--- src/rtl/ooo_types_pkg.sv ---
// ============================================================================
// Module      : ooo_types (package)
// Description : Shared types for the out-of-order core: renamed instruction
//               record, functional-unit encoding, register/ROB widths, and
//               the dispatch buffer entry layout.
// Revision    : 1.1 - NUM_PHYS_REGS, dispatch entry and routing helper added
// ============================================================================
`default_nettype none

package ooo_types;

    localparam int NUM_ARCH_REGS = 32;
    localparam int PHYS_REG_BITS = 7;
    localparam int NUM_PHYS_REGS = 2 ** PHYS_REG_BITS;
    localparam int ROB_BITS      = 5;
    localparam int CKPT_MAP_BITS = NUM_ARCH_REGS * PHYS_REG_BITS;

    // Functional-unit class carried by each renamed instruction. Encoding 3
    // is unassigned and is treated as an ALU operation downstream.
    typedef enum logic [1:0] {
        FU_ALU    = 2'd0,
        FU_MEM    = 2'd1,
        FU_BRANCH = 2'd2
    } fu_type_t;

    typedef struct packed {
        logic [31:0]              pc;
        fu_type_t                 fu_type;
        logic                     is_branch;
        logic                     reg_write;
        logic [PHYS_REG_BITS-1:0] prd;
        logic [PHYS_REG_BITS-1:0] prs1;
        logic [PHYS_REG_BITS-1:0] prs2;
        logic [ROB_BITS-1:0]      rob_tag;
    } renamed_instr_t;

    // Reservation station selected for the instruction at the dispatch head.
    typedef enum logic [1:0] {
        TGT_ALU = 2'd0,
        TGT_LSU = 2'd1,
        TGT_BR  = 2'd2
    } rs_tgt_t;

    // One dispatch buffer slot: the instruction plus its branch checkpoint.
    typedef struct packed {
        logic [CKPT_MAP_BITS-1:0] ckpt_map;
        logic [PHYS_REG_BITS-1:0] ckpt_fl_ptr;
        logic [ROB_BITS-1:0]      ckpt_rob_tag;
        renamed_instr_t           instr;
    } dispatch_entry_t;

    // Map a functional-unit class onto a reservation station; anything that
    // is not memory or branch goes to the ALU station.
    function automatic rs_tgt_t route_fu(input fu_type_t fu);
        rs_tgt_t tgt;
        case (fu)
            FU_MEM:    tgt = TGT_LSU;
            FU_BRANCH: tgt = TGT_BR;
            default:   tgt = TGT_ALU;
        endcase
        return tgt;
    endfunction

endpackage

`default_nettype wire

--- src/rtl/dispatch_skid_buf.sv ---
// ============================================================================
// Module      : dispatch_skid_buf
// Description : Two-entry FIFO with a ready that depends only on its own
//               occupancy, decoupling rename from downstream backpressure.
// Revision    : 1.0 - initial release
// ============================================================================
`default_nettype none

module dispatch_skid_buf #(
    parameter int WIDTH = 8,
    parameter int DEPTH = 2
) (
    input  logic             clk,
    input  logic             rst_n,
    input  logic             flush_i,
    input  logic             push_i,
    input  logic             pop_i,
    input  logic [WIDTH-1:0] data_i,
    output logic             ready_o,
    output logic             valid_o,
    output logic [WIDTH-1:0] data_o
);

    // The 1-bit pointers below only address two slots.
    if (DEPTH != 2) begin : g_depth_check
        $error("dispatch_skid_buf supports DEPTH == 2 only");
    end

    logic [WIDTH-1:0] mem_q [2];
    logic             wr_ptr_q, wr_ptr_d;
    logic             rd_ptr_q, rd_ptr_d;
    logic [1:0]       count_q,  count_d;
    logic             w_push;
    logic             w_pop;

    // Ready and valid come straight from the occupancy register, so no
    // downstream ready can reach the upstream handshake combinationally.
    assign ready_o = (count_q != 2'd2);
    assign valid_o = (count_q != 2'd0);
    assign data_o  = mem_q[rd_ptr_q];

    // A flush swallows both the pop and any push arriving in the same cycle.
    assign w_push = push_i && ready_o && !flush_i;
    assign w_pop  = pop_i  && valid_o && !flush_i;

    // Next-state for pointers and occupancy.
    always_comb begin
        wr_ptr_d = wr_ptr_q;
        rd_ptr_d = rd_ptr_q;
        count_d  = count_q;
        if (flush_i) begin
            wr_ptr_d = 1'b0;
            rd_ptr_d = 1'b0;
            count_d  = 2'd0;
        end else begin
            if (w_push) begin
                wr_ptr_d = ~wr_ptr_q;
            end
            if (w_pop) begin
                rd_ptr_d = ~rd_ptr_q;
            end
            case ({w_push, w_pop})
                2'b10:   count_d = count_q + 2'd1;
                2'b01:   count_d = count_q - 2'd1;
                default: count_d = count_q;
            endcase
        end
    end

    // Occupancy and pointer registers.
    always_ff @(posedge clk or negedge rst_n) begin
        if (!rst_n) begin
            wr_ptr_q <= 1'b0;
            rd_ptr_q <= 1'b0;
            count_q  <= 2'd0;
        end else begin
            wr_ptr_q <= wr_ptr_d;
            rd_ptr_q <= rd_ptr_d;
            count_q  <= count_d;
        end
    end

    // Entry storage; a slot is only written on an accepted push.
    always_ff @(posedge clk or negedge rst_n) begin
        if (!rst_n) begin
            mem_q[0] <= '0;
            mem_q[1] <= '0;
        end else if (w_push) begin
            mem_q[wr_ptr_q] <= data_i;
        end
    end

endmodule

`default_nettype wire

--- src/rtl/dispatch.sv ---
// ============================================================================
// Module      : dispatch
// Description : Post-rename dispatch stage. Buffers renamed instructions,
//               allocates them into the ROB, routes them to the ALU, LSU or
//               branch reservation station, and maintains the physical
//               register ready table that feeds operand-ready bits.
// Revision    : 1.0 - initial release
// ============================================================================
`default_nettype none

module dispatch
    import ooo_types::*;
#(
    parameter int NUM_PHYS_REGS = ooo_types::NUM_PHYS_REGS,
    parameter int BUF_DEPTH     = 2
) (
    input  logic                     clk,
    input  logic                     rst_n,

    // From rename
    input  logic                     in_valid,
    output logic                     in_ready,
    input  renamed_instr_t           in_instr,
    input  logic [CKPT_MAP_BITS-1:0] in_ckpt_map,
    input  logic [PHYS_REG_BITS-1:0] in_ckpt_fl_ptr,
    input  logic [ROB_BITS-1:0]      in_ckpt_rob_tag,

    // ROB allocation
    output logic                     rob_valid,
    input  logic                     rob_ready,
    output renamed_instr_t           rob_instr,
    output logic [CKPT_MAP_BITS-1:0] rob_ckpt_map,
    output logic [PHYS_REG_BITS-1:0] rob_ckpt_fl_ptr,
    output logic [ROB_BITS-1:0]      rob_ckpt_rob_tag,

    // Reservation stations
    output logic                     alu_rs_valid,
    input  logic                     alu_rs_ready,
    output logic                     lsu_rs_valid,
    input  logic                     lsu_rs_ready,
    output logic                     br_rs_valid,
    input  logic                     br_rs_ready,
    output renamed_instr_t           rs_instr,
    output logic                     rs_prs1_rdy,
    output logic                     rs_prs2_rdy,

    // Writeback and recovery
    input  logic                     wb_valid,
    input  logic [PHYS_REG_BITS-1:0] wb_prd,
    input  logic                     mispredict
);

    // The ready table is indexed directly by physical register numbers.
    if (NUM_PHYS_REGS != 2 ** PHYS_REG_BITS) begin : g_phys_regs_check
        $error("NUM_PHYS_REGS must equal 2**PHYS_REG_BITS");
    end

    dispatch_entry_t            w_in_entry;
    dispatch_entry_t            w_head;
    logic                       w_head_valid;
    rs_tgt_t                    w_tgt;
    logic                       w_tgt_ready;
    logic                       w_rs_req;
    logic                       w_fire;
    logic [NUM_PHYS_REGS-1:0]   rdy_q;
    logic [NUM_PHYS_REGS-1:0]   rdy_d;

    // ------------------------------------------------------------------
    // Skid buffer
    // ------------------------------------------------------------------
    assign w_in_entry.ckpt_map     = in_ckpt_map;
    assign w_in_entry.ckpt_fl_ptr  = in_ckpt_fl_ptr;
    assign w_in_entry.ckpt_rob_tag = in_ckpt_rob_tag;
    assign w_in_entry.instr        = in_instr;

    dispatch_skid_buf #(
        .WIDTH ($bits(dispatch_entry_t)),
        .DEPTH (BUF_DEPTH)
    ) u_skid_buf (
        .clk     (clk),
        .rst_n   (rst_n),
        .flush_i (mispredict),
        .push_i  (in_valid),
        .pop_i   (w_fire),
        .data_i  (w_in_entry),
        .ready_o (in_ready),
        .valid_o (w_head_valid),
        .data_o  (w_head)
    );

    // ------------------------------------------------------------------
    // Routing and handshake
    // ------------------------------------------------------------------
    assign w_tgt = route_fu(w_head.instr.fu_type);

    // Ready of whichever reservation station the head is bound for.
    always_comb begin
        w_tgt_ready = alu_rs_ready;
        case (w_tgt)
            TGT_LSU: w_tgt_ready = lsu_rs_ready;
            TGT_BR:  w_tgt_ready = br_rs_ready;
            default: w_tgt_ready = alu_rs_ready;
        endcase
    end

    // Each side's valid is qualified by the other side's ready, so the ROB
    // and the station only ever observe an accepted transfer together.
    assign w_fire    = w_head_valid && rob_ready && w_tgt_ready && !mispredict;
    assign rob_valid = w_head_valid && w_tgt_ready && !mispredict;
    assign w_rs_req  = w_head_valid && rob_ready && !mispredict;

    assign alu_rs_valid = w_rs_req && (w_tgt == TGT_ALU);
    assign lsu_rs_valid = w_rs_req && (w_tgt == TGT_LSU);
    assign br_rs_valid  = w_rs_req && (w_tgt == TGT_BR);

    // ------------------------------------------------------------------
    // Payload
    // ------------------------------------------------------------------
    assign rob_instr = w_head.instr;
    assign rs_instr  = w_head.instr;

    // Checkpoint fields are meaningless for non-branches; present zeros so
    // the ROB never latches stale map data.
    assign rob_ckpt_map     = w_head.instr.is_branch ? w_head.ckpt_map     : '0;
    assign rob_ckpt_fl_ptr  = w_head.instr.is_branch ? w_head.ckpt_fl_ptr  : '0;
    assign rob_ckpt_rob_tag = w_head.instr.is_branch ? w_head.ckpt_rob_tag : '0;

    // ------------------------------------------------------------------
    // Physical register ready table
    // ------------------------------------------------------------------
    // Clear on allocation, then set on writeback so a same-cycle writeback
    // to the same register wins; register 0 is permanently ready.
    always_comb begin
        rdy_d = rdy_q;
        if (w_fire && w_head.instr.reg_write && (w_head.instr.prd != '0)) begin
            rdy_d[w_head.instr.prd] = 1'b0;
        end
        if (wb_valid) begin
            rdy_d[wb_prd] = 1'b1;
        end
        rdy_d[0] = 1'b1;
    end

    // Ready table state; a flush leaves it untouched.
    always_ff @(posedge clk or negedge rst_n) begin
        if (!rst_n) begin
            rdy_q <= '1;
        end else begin
            rdy_q <= rdy_d;
        end
    end

    // Operand lookup with writeback bypass, covering heads stalled in the
    // buffer as well as ones dispatching this cycle.
    assign rs_prs1_rdy = rdy_q[w_head.instr.prs1] ||
                         (wb_valid && (wb_prd == w_head.instr.prs1));
    assign rs_prs2_rdy = rdy_q[w_head.instr.prs2] ||
                         (wb_valid && (wb_prd == w_head.instr.prs2));

endmodule

`default_nettype wire
--- config.mk ---
export PLATFORM = asap7
export DESIGN_NAME = dispatch
export DESIGN_NICKNAME = d
export VERILOG_FILES = /design/src/rtl/ooo_types_pkg.sv /design/src/rtl/dispatch_skid_buf.sv /design/src/rtl/dispatch.sv
export SDC_FILE = /design/constraint.sdc
export NUM_CORES = 1
export LEC_CHECK = 0
export CORE_MARGIN = 1
export CORE_UTILIZATION = 45
export CORNER = TC
export DETAILED_ROUTE_END_ITERATION = 8
export DONT_BUFFER_PORTS = 1
export SYNTH_ARGS = -nofsm -noshare
export SYNTH_HDL_FRONTEND = slang
export SYNTH_SLANG_ARGS = --single-unit
export TNS_END_PERCENT = 1
--- constraint.sdc ---
# times in ps, capacitances in fF
create_clock -name clk -period 1160 [get_ports clk]
set_input_delay 232 -clock clk [delete_from_list [all_inputs] [get_ports clk]]
set_output_delay 232 -clock clk [all_outputs]
set_load 1 [all_outputs]
==> results of run 1 <==
[state kept, by name, indices dropped and copies added (netlist names)]
register / count
u_skid_buf.mem_q: 596
rdy_q: 127
u_skid_buf.count_q: 2
u_skid_buf.rd_ptr_q: 1
u_skid_buf.wr_ptr_q: 1
[cell type report]
class                      count  area share
sequential                   727       0.457
multi-input combinational   2552       0.408
tie                          727      0.0527
clock buffer                  63      0.0272
inverter                     331      0.0242
tap                          326      0.0158
timing repair buffer          37      0.0121
clock inverter                14     0.00295
[critical path, stage by stage (launching register included)]
cell	delay [ps]
DFFASRHQNx1	147
BUFx3	104
OAI21x1	34
INVx2	89
NAND2x1	20
AO33x2	47
OR5x1	43
OA211x2	38
AO32x1	33
OA22x2	31
[stage by stage]
stage          utilization  worst slack [ps]  cell area (µm²)  cells
6_report             0.486               194              603   4777
5_1_grt              0.486               162              603   4777
4_1_cts              0.484               186              601   4772
3_5_place_dp         0.469               305              583   4695
3_3_place_gp         0.469               310              583   4695
2_1_floorplan            -               475              596   4710
[placed cells by master (no fill, tap or decap), types with 14 or more instances in the layout]
cell,count
XNOR2x2,14
BUFx3,17
OR3x1,22
AOI211x1,28
OAI22x1,14
AND2x2,392
AND3x1,31
OAI21x1,117
BUFx8,18
BUFx16f,38
TIEHIx1,727
NAND2x1,363
INVx1,325
AOI21x1,31
AO21x1,774
DFFASRHQNx1,727
OA21x2,62
OA211x2,307
NOR2x1,307
[worst max-delay path by stage]
| stage | startpoint | endpoint | slack [ps] | cells after the start |
|---|---|---|---|---|
| global placement | u_skid_buf.rd_ptr_q$_DFFE_PN0P_ | rs_prs1_rdy | 310 | 9 |
| finish | u_skid_buf.rd_ptr_q$_DFFE_PN0P_ | rs_prs1_rdy | 194 | 9 |
| detailed placement | u_skid_buf.rd_ptr_q$_DFFE_PN0P_ | rs_prs1_rdy | 305 | 9 |
| CTS | u_skid_buf.rd_ptr_q$_DFFE_PN0P_ | rs_prs1_rdy | 186 | 9 |
| floorplan | wb_prd[3] | rs_prs2_rdy | 475 | 7 |
| global route | u_skid_buf.rd_ptr_q$_DFFE_PN0P_ | rs_prs1_rdy | 162 | 9 |
[power by group through the flow]
stage | clock network, mW | logic (mW) | registers [mW]
6_report | 0.573 | 0.942 | 1.12
5_1_grt | 0.601 | 0.995 | 1.14
4_1_cts | 0.580 | 0.937 | 1.13
3_5_place_dp | 0 | 0.932 | 1.14
3_3_place_gp | 0 | 0.930 | 1.14
2_1_floorplan | 0 | 0.851 | 1.13
[metal layers]
metal,vias to the layer above,routed length [µm],share of wire
M7,-,0,0
M6,0,0,0
M5,4,842,0.058
M4,490,2310,0.16
M3,2653,6320,0.44
M2,21505,5040,0.35
M1,13350,-,-
[cell families (layout without fill, tap and decap cells)]
logic type | Yosys count | after routing
compound gates | 1373 | 1373
xor+xnor | 17 | 17
buf+inv | 704 | 445
flops | 727 | 727
other cells | 1 | 727
simple gates | 1162 | 1162
==> metrics, run 1 <==
result of the run finished with violations; violated checks max-slew violations; Power Dens Cells 4380 mW/mm²; deepest clock path buffer count 3; critical path required time 928 ps; storage element area 276 µm²; fraction of M4 tracks used by global routing 0.0756; post-synth cell types 45; Skew-Pair Late Insertion Delay 104 ps; number of buffers created by CTS 42; horizontal extent of the die 37.4 µm; start point of the worst hold path rdy_q[2]$_DFF_PN1_; initial drt markers 1172; class of the most critical hold timing path register to register; Port Buffer Count 0; clock power share 0.217; register-to-register setup slack 534 ps; clock tree from TritonCTS built; overall global routing resource usage 0.121; leakage power total 414 nW; number of hold violations in the final report 0; total global routing overflow 0; Final setup violation count 0; worst hold slack 62.8 ps; routed vias/inst 7.96; Crit Reg-Reg Startpoint u_skid_buf.rd_ptr_q$_DFFE_PN0P_; post-route clock period utilization 0.833; actual transition at the worst max-transition pin 388 ps; unrepaired setup endpoints after global routing no; root buffer cell BUFx8; cell count after synthesis 3984; share of layout cells above drive strength 1 0.212; number of global-route vias before repair 33061; aggregate negative setup slack 0 ps; P&R area growth vs syn 6.90%; Peak supply drop 1.44 mV; startpoint types register; Starting Density 0.454; Antenna Diode Count 0; final setup skew 11.9 ps; worst setup path category register to primary output; TritonRoute pass-1 iters 4; wire length of the first global-routing pass 21.0 mm; Clock Sinks 727; global routing usage on M3 0.218; cell internal power dissipation 1.72 mW; Residual DRC 0; max frequency 1.04 GHz; largest family of logic cells by synthesized area compound AO/OA/AOI/OAI gates; I/O pin cnt 681; number of core rows 130; Mapped Avg Cell Area 0.142 µm²; destination of the worst hold path rdy_q[2]$_DFF_PN1_; global-route M2 utilization 0.268; count of warnings emitted by yosys 1; Arrival @ worst endpoint 734 ps; top fanout value on the critical path 75; number of cells on the worst reg-to-reg path 9; Max-Cap Viols 0; top cell type by total area after synthesis DFFASRHQNx1; most utilized layer in the global route result M2; total of flip-flops plus latches after synthesis 727; arithmetic-cell share of the synthesized area counting full adders, half adders and majority gates 0; Async S/R FF share, synth 1.00; footprint of the multi-input gates 246 µm²; switching power share of the total 0.347; htree depth 2; routed wire length per instance 3.04 µm; Area contributors post-synth DFFASRHQNx1, AO21x1, OA211x2; die span in y 37.4 µm; die area 0.00140 mm²; Total Power Consumption 2.64 mW; Final Wtd Congestion 0.594; Max-slew headroom -0.213; sequential fraction of the synthesis area 0.489; via total after detailed routing 38002; final slew viol count 55; HPWL after DPL 9.62 mm; total setup buffers inserted after CTS 0; switching power 0.917 mW; area of the mapped netlist 564 µm²; combinational share of power 0.357; number of instances resized during post-cts repair 0; number of hold buffers added after CTS 0; clock input transition at the sequential cells of the worst setup and hold paths 17 ps; post-synthesis share of cell area spent on xor and xnor gates 0.00486; Fill cells 6533; residual antenna-violating net count after detailed routing 0; post-synthesis simple-gate area fraction 0.183; Post-synth top cells AO21x1, DFFASRHQNx1, AND2x2, NAND2x1, BUFx2; largest net degree at the start of global routing 185; placeable core region 0.00124 mm²; Crit. End Element primary output; Detailed Route WL 14.5 mm; Worst R2R End rdy_q[15]$_DFF_PN1_; worst hold path stage count 1; cell with the most instances after synthesis AO21x1; NumNets Final 4732; clock period minus worst slack 966 ps; compound-gate portion of the synthesized area 0.249; primary flip-flop cell chosen by synthesis mapping DFFASRHQNx1; share of the synthesized area in the top cell type 0.489; portion of total power attributed to sequential cells 0.426
No activity file was read; power rests on OpenSTA's default activity.
==> inputs of run 2 (changes only) <==
- clock period: 1160 -> 970 ps (I/O delays scaled with it)
==> run 2 against run 1 <==
Compared with the run above: the run still ends with max-slew violations unresolved; non-clock buffer count increased by 1; utilization about the same; wire length increased by 0.21%; global-route usage about the same; clock skew decreased by 2.0 ps; clock power increased by 17%; flip-flop and latch count unchanged; first-iteration DRC count decreased by 12%; sequential power increased by 20%; critical path type unchanged; critical endpoint unchanged; largest cell class unchanged.
==> metrics, run 2 (synthesis gave the netlist of run 1 again) <==
HPWL after DPL 9.58 mm (-0.44%); critical path required time 776 ps (-152 ps); result of the run finished with violations; most common cell after layout, fill and taps aside AO21x1; clock period minus worst slack 963 ps; Starting Density 0.454 (unchanged); NumNets Final 4733 (+0.021%); CP cell instances BUFx6f -> OAI21x1 -> INVx2 -> AND2x2 -> OA211x2 -> OR5x1 -> OA211x2 -> AO32x1 -> OA22x2; I/O pin cnt 681 (unchanged); Max-slew headroom -0.212 (+0.000802); Critical Path Max Stage Delay 133 ps (-13 ps); Detailed Route WL 14.5 mm (+0.21%); htree depth 2 (unchanged); top fanout value on the critical path 93 (+24%); Port Buffer Count 0 (unchanged); leakage power total 417 nW (+0.71%); registers with the highest flip-flop counts u_skid_buf.mem_q x596, rdy_q x127, u_skid_buf.count_q x2; Arrival @ worst endpoint 769 ps (+35 ps); deepest clock path buffer count 3 (unchanged); Fill cells 6533 (unchanged); Power Dens Cells 5220 mW/mm² (+19%); Final setup violation count 0 (unchanged); Antenna Diode Count 0 (unchanged); footprint of the multi-input gates 246 µm² (unchanged); Max-Cap Viols 0 (unchanged); Clock Sinks 727 (unchanged); via total after detailed routing 38182 (+0.47%); post-route clock period utilization 0.993; crit path max-delay cell type OAI21x1; horizontal extent of the die 37.4 µm (unchanged); pre-CTS setup slack 138 ps (-167 ps); total global routing overflow 0 (unchanged); routed vias/inst 8.00 (+0.52%); largest net degree at the start of global routing 238 (+29%); post-route setup slack 6.85 ps (-187 ps); die span in y 37.4 µm (unchanged); storage element area 276 µm² (unchanged); residual antenna-violating net count after detailed routing 0 (unchanged); TritonRoute pass-1 iters 6 (+2); total setup buffers inserted after CTS 0 (unchanged); number of global-route vias before repair 32690 (-1.1%); Peak supply drop 1.84 mV (+28%); number of flip-flops in the largest register 596 (unchanged); Residual DRC 0 (unchanged); cell occurring most often along the worst timing path OA211x2; actual transition at the worst max-transition pin 388 ps (-0.257 ps); unrepaired setup endpoints after global routing no; violated checks max-slew violations; Skew-Pair Late Insertion Delay 99 ps (-5 ps); root buffer cell BUFx8; Final Wtd Congestion 0.596 (+0.42%); final setup skew 9.88 ps (-2.00 ps); most frequent cells in the layout AO21x1, DFFASRHQNx1, TIEHIx1; Largest Register u_skid_buf.mem_q; overall global routing resource usage 0.120 (-0.000472); clock input transition at the sequential cells of the worst setup and hold paths 20 ps (+3 ps); max frequency 1.04 GHz; wire length of the first global-routing pass 20.9 mm (-0.49%); initial drt markers 1026 (-12%); class of the most critical hold timing path register to register; routed wire length per instance 3.05 µm (+0.25%); aggregate negative setup slack 0 ps (unchanged); P&R area growth vs syn 7.01% (about the same); placeable core region 0.00124 mm² (unchanged); number of buffers created by CTS 42 (unchanged); number of hold violations in the final report 0 (unchanged); Crit. End Element primary output; final slew viol count 61 (+11%); die area 0.00140 mm² (unchanged); share of layout cells above drive strength 1 0.211 (-0.000354); number of core rows 130 (unchanged); startpoint types register; clock tree from TritonCTS built; worst setup path category register to primary output
[run 2: power breakdown]
part / switching, mW / leakage, nW / internal, mW
logic: 0.620 / 263 / 0.519
registers: 0.152 / 128 / 1.19
clock network: 0.319 / 25.9 / 0.348
total: 1.09 / 417 / 2.06
[run 2: final cells by class]
class | count | share of cell area
tap | 326 | 0.0158
clock buffer | 62 | 0.0264
sequential | 727 | 0.457
timing repair buffer | 38 | 0.0145
clock inverter | 12 | 0.00222
tie | 727 | 0.0527
inverter | 331 | 0.0242
multi-input combinational | 2552 | 0.408
[run 2: path summary, 6_finish.rpt]
kind / to / start / depth (start not counted) / slack [ps]
setup / recovery: rs_prs1_rdy / u_skid_buf.rd_ptr_q$_DFFE_PN0P_ / 9 / 7
hold reg to reg: rdy_q[2]$_DFF_PN1_ / rdy_q[2]$_DFF_PN1_ / 1 / 65
setup reg to reg: rdy_q[55]$_DFF_PN1_ / u_skid_buf.rd_ptr_q$_DFFE_PN0P_ / 11 / 391
min in group asynchronous: u_skid_buf.mem_q[112]$_DFFE_PN0P_ / rst_n / 0 / 67
max in group asynchronous: u_skid_buf.mem_q[184]$_DFFE_PN0P_ / rst_n / 2 / 538
hold / removal: rdy_q[2]$_DFF_PN1_ / rdy_q[2]$_DFF_PN1_ / 1 / 65
[run 2: worst max-delay path, delay by kind of cell (launching register included)]
kind / cells / cell delay [ps]
buffers and inverters: 2 / 150
AND/OR/NAND/NOR: 2 / 107
AO/OA/AOI/OAI: 5 / 274
flip-flops: 1 / 69
[run 2: stage by stage]
step                      total power [mW]  instance area (µm²)  std cells   util  hold WS (ps)
after floorplan                       2.36                  596       4710      -          59.0
after global placement                2.48                  583       4693  0.469          66.1
after detailed placement              2.48                  583       4693  0.469          66.0
after CTS                             3.15                  600       4767  0.483          58.3
after global routing                  3.26                  603       4775  0.486          60.2
final                                 3.15                  603       4775  0.486          64.8
[run 2: routing by layer]
layer | global-route usage | wire length [µm]
M7 | 0 | 9
M3 | 0.221 | 6430
M2 | 0.266 | 5060
M5 | 0.0388 | 781
M6 | 0.000398 | 5
M4 | 0.0743 | 2250
[run 2: timing repair]
item | CTS | global route
hold buffers | 0 | 0
resized for setup | 0 | 1
endpoints found under the setup margin | 0 | 1
hold endpoints to repair | 0 | 0
==> inputs of run 3 (changes only) <==
- clock period: 970 -> 1040 ps (I/O delays scaled with it)
==> run 3 against run 2 <==
Compared with the run above: the flow now finishes without violations; worst hold slack better by 1.0 ps; cell count increased by 0.15%; die area did not move; total power decreased by 5.8%; critical path depth unchanged; setup slack better by 81 ps; register-to-register slack lost 18 ps; sequential share of layout area is 0.11 points lower; largest cell class unchanged; largest power group unchanged.
==> metrics, run 3 (synthesis gave the netlist of run 1 again) <==
Worst R2R End rdy_q[95]$_DFF_PN1_; post-route clock period utilization 0.916; die span in y 37.4 µm (unchanged); largest net degree at the start of global routing 173 (-27%); pre-CTS setup slack 215 ps (+76.7 ps); Port Buffer Count 0 (unchanged); Placed Instance Area 583 µm² (about the same); startpoint types register; Peak supply drop 1.68 mV (-8.4%); root buffer cell BUFx8; deepest clock path buffer count 3 (unchanged); result of the run completed; top fanout value on the critical path 65 (-30%); share of layout cells above drive strength 1 0.213 (+0.00124); register-to-register setup slack 373 ps (-18 ps); critical path required time 832 ps (+56 ps); overall global routing resource usage 0.122 (+0.00122); wire length of the first global-routing pass 21.1 mm (+0.75%); initial drt markers 1123 (+9.5%); Starting Density 0.454 (unchanged); I/O pin cnt 681 (unchanged); M4 wire len 2.22 mm (-1.5%); start point of the worst hold path rdy_q[4]$_DFF_PN1_; number of flip-flops in the largest register 596 (unchanged); number of core rows 130 (unchanged); Skew-Pair Late Insertion Delay 103 ps (+4 ps); P&R area growth vs syn 7.25%; number of hold buffers added after CTS 0 (unchanged); clock input transition at the sequential cells of the worst setup and hold paths 16 ps (-4 ps); final slew viol count 0 (-100%); horizontal extent of the die 37.4 µm (unchanged); actual transition at the worst max-transition pin 287 ps (-101 ps); leakage power total 418 nW (+0.27%); aggregate negative setup slack 0 ps (unchanged); via total after detailed routing 38130 (-0.14%); post-route setup slack 87.7 ps (+80.9 ps); Antenna Diode Count 0 (unchanged); final cell count without fillers 4782 (+0.15%); number of hold violations in the final report 0 (unchanged); placeable core region 0.00124 mm² (unchanged); routed wire length per instance 3.06 µm (+0.45%); most common cell after layout, fill and taps aside AO21x1; number of buffers created by CTS 43 (+2.4%); total global routing overflow 0 (unchanged); number of instances resized during post-cts repair 0 (unchanged); max frequency 1.05 GHz; wire length the detailed router placed on M2 5.17 mm (+2.1%); Critical Path Max Stage Delay 116 ps (-17 ps); Detailed Route WL 14.6 mm (+0.60%); final setup skew 9.75 ps (-0.126 ps); destination of the worst hold path rdy_q[4]$_DFF_PN1_; clock tree from TritonCTS built; Crit. End Element primary output; registers with the highest flip-flop counts u_skid_buf.mem_q x596, rdy_q x127, u_skid_buf.count_q x2; worst hold path stage count 1 (unchanged); class of the most critical hold timing path register to register; most frequent cells in the layout AO21x1, DFFASRHQNx1, TIEHIx1; worst setup path category register to primary output; crit path max-delay cell type OAI21x1; number of cells on the worst reg-to-reg path 10 (-1); unrepaired setup endpoints after global routing no; Max-Cap Viols 0 (unchanged); residual antenna-violating net count after detailed routing 0 (unchanged); Max-slew headroom 0.103 (+0.315); total setup buffers inserted after CTS 0 (unchanged); Arrival @ worst endpoint 744 ps (-25 ps); Final Wtd Congestion 0.594 (-0.37%); htree depth 2 (unchanged); clock period minus worst slack 952 ps; Clock Sinks 727 (unchanged); HPWL after DPL 9.74 mm (+1.6%); Cells after DPL 4695 (+0.043%); Crit Reg-Reg Startpoint u_skid_buf.rd_ptr_q$_DFFE_PN0P_; number of global-route vias before repair 32672 (-0.055%); routed vias/inst 7.97 (-0.28%); Final setup violation count 0 (unchanged); TritonRoute pass-1 iters 4 (-2); M3 WL 6.40 mm (-0.45%); cell occurring most often along the worst timing path OA211x2; Largest Register u_skid_buf.mem_q; final core utilization 0.487 (+0.00113); CP cell instances BUFx3 -> OAI21x1 -> INVx2 -> AND2x2 -> OA211x2 -> OR5x1 -> OA211x2 -> AO32x1 -> OA22x2; Power Dens Cells 4900 mW/mm² (-6.0%); die area 0.00140 mm² (unchanged); Residual DRC 0 (unchanged); final non-filler cell area 605 µm² (+0.23%); NumNets Final 4736 (+0.063%)
run 3: cell count changes in the layout (fill, tap and decap cells not counted), sizes merged:
cell and delta:
BUF +7, CKINVDC +1, INV -1
run 3: worst max-delay path: cells and delay by family (launching register included):
kind / cells / cell delay [ps]
DFF: 1 / 78
AOI/OAI and AO/OA: 5 / 256
buffers and inverters: 2 / 164
and+or+nand+nor: 2 / 106
run 3: power breakdown:
part	leakage [nW]	switching, mW	internal, mW
clock network	28.1	0.307	0.350
logic	262	0.576	0.478
registers	128	0.144	1.11
run 3: metal layers:
metal	up-vias	global-route usage
M1	13359	-
M3	2662	0.220
M6	0	0
M7	-	0
M2	21599	0.275
M5	8	0.0419
M4	502	0.0702
run 3: worst max path at each step:
stage / start / cells after the start / endpoint / slack (ps)
finish: u_skid_buf.rd_ptr_q$_DFFE_PN0P_ / 9 / rs_prs1_rdy / 88
global route: u_skid_buf.rd_ptr_q$_DFFE_PN0P_ / 9 / rs_prs1_rdy / 69
CTS: u_skid_buf.rd_ptr_q$_DFFE_PN0P_ / 9 / rs_prs1_rdy / 93
detailed placement: u_skid_buf.rd_ptr_q$_DFFE_PN0P_ / 9 / rs_prs1_rdy / 215
global placement: u_skid_buf.rd_ptr_q$_DFFE_PN0P_ / 9 / rs_prs1_rdy / 219
floorplan: wb_prd[3] / 7 / rs_prs2_rdy / 403
run 3: final cells by class:
type	instances	area, µm²
fillers	6471	637
flip-flops and latches	727	276
multi-input cells	2552	246
tie cells	727	31.8
clock buffers	67	17.1
inverters	331	14.6
well taps	326	9.51
repair buffers	40	8.57
clock inverters	12	1.74
run 3: metrics by stage:
| stage | hold WS, ps | power (mW) |
|---|---|---|
| detailed placement | 65.2 | 2.31 |
| finish | 65.8 | 2.97 |
| CTS | 65.8 | 2.97 |
| floorplan | 59.0 | 2.20 |
| global route | 67.4 | 3.07 |
| global placement | 65.8 | 2.31 |
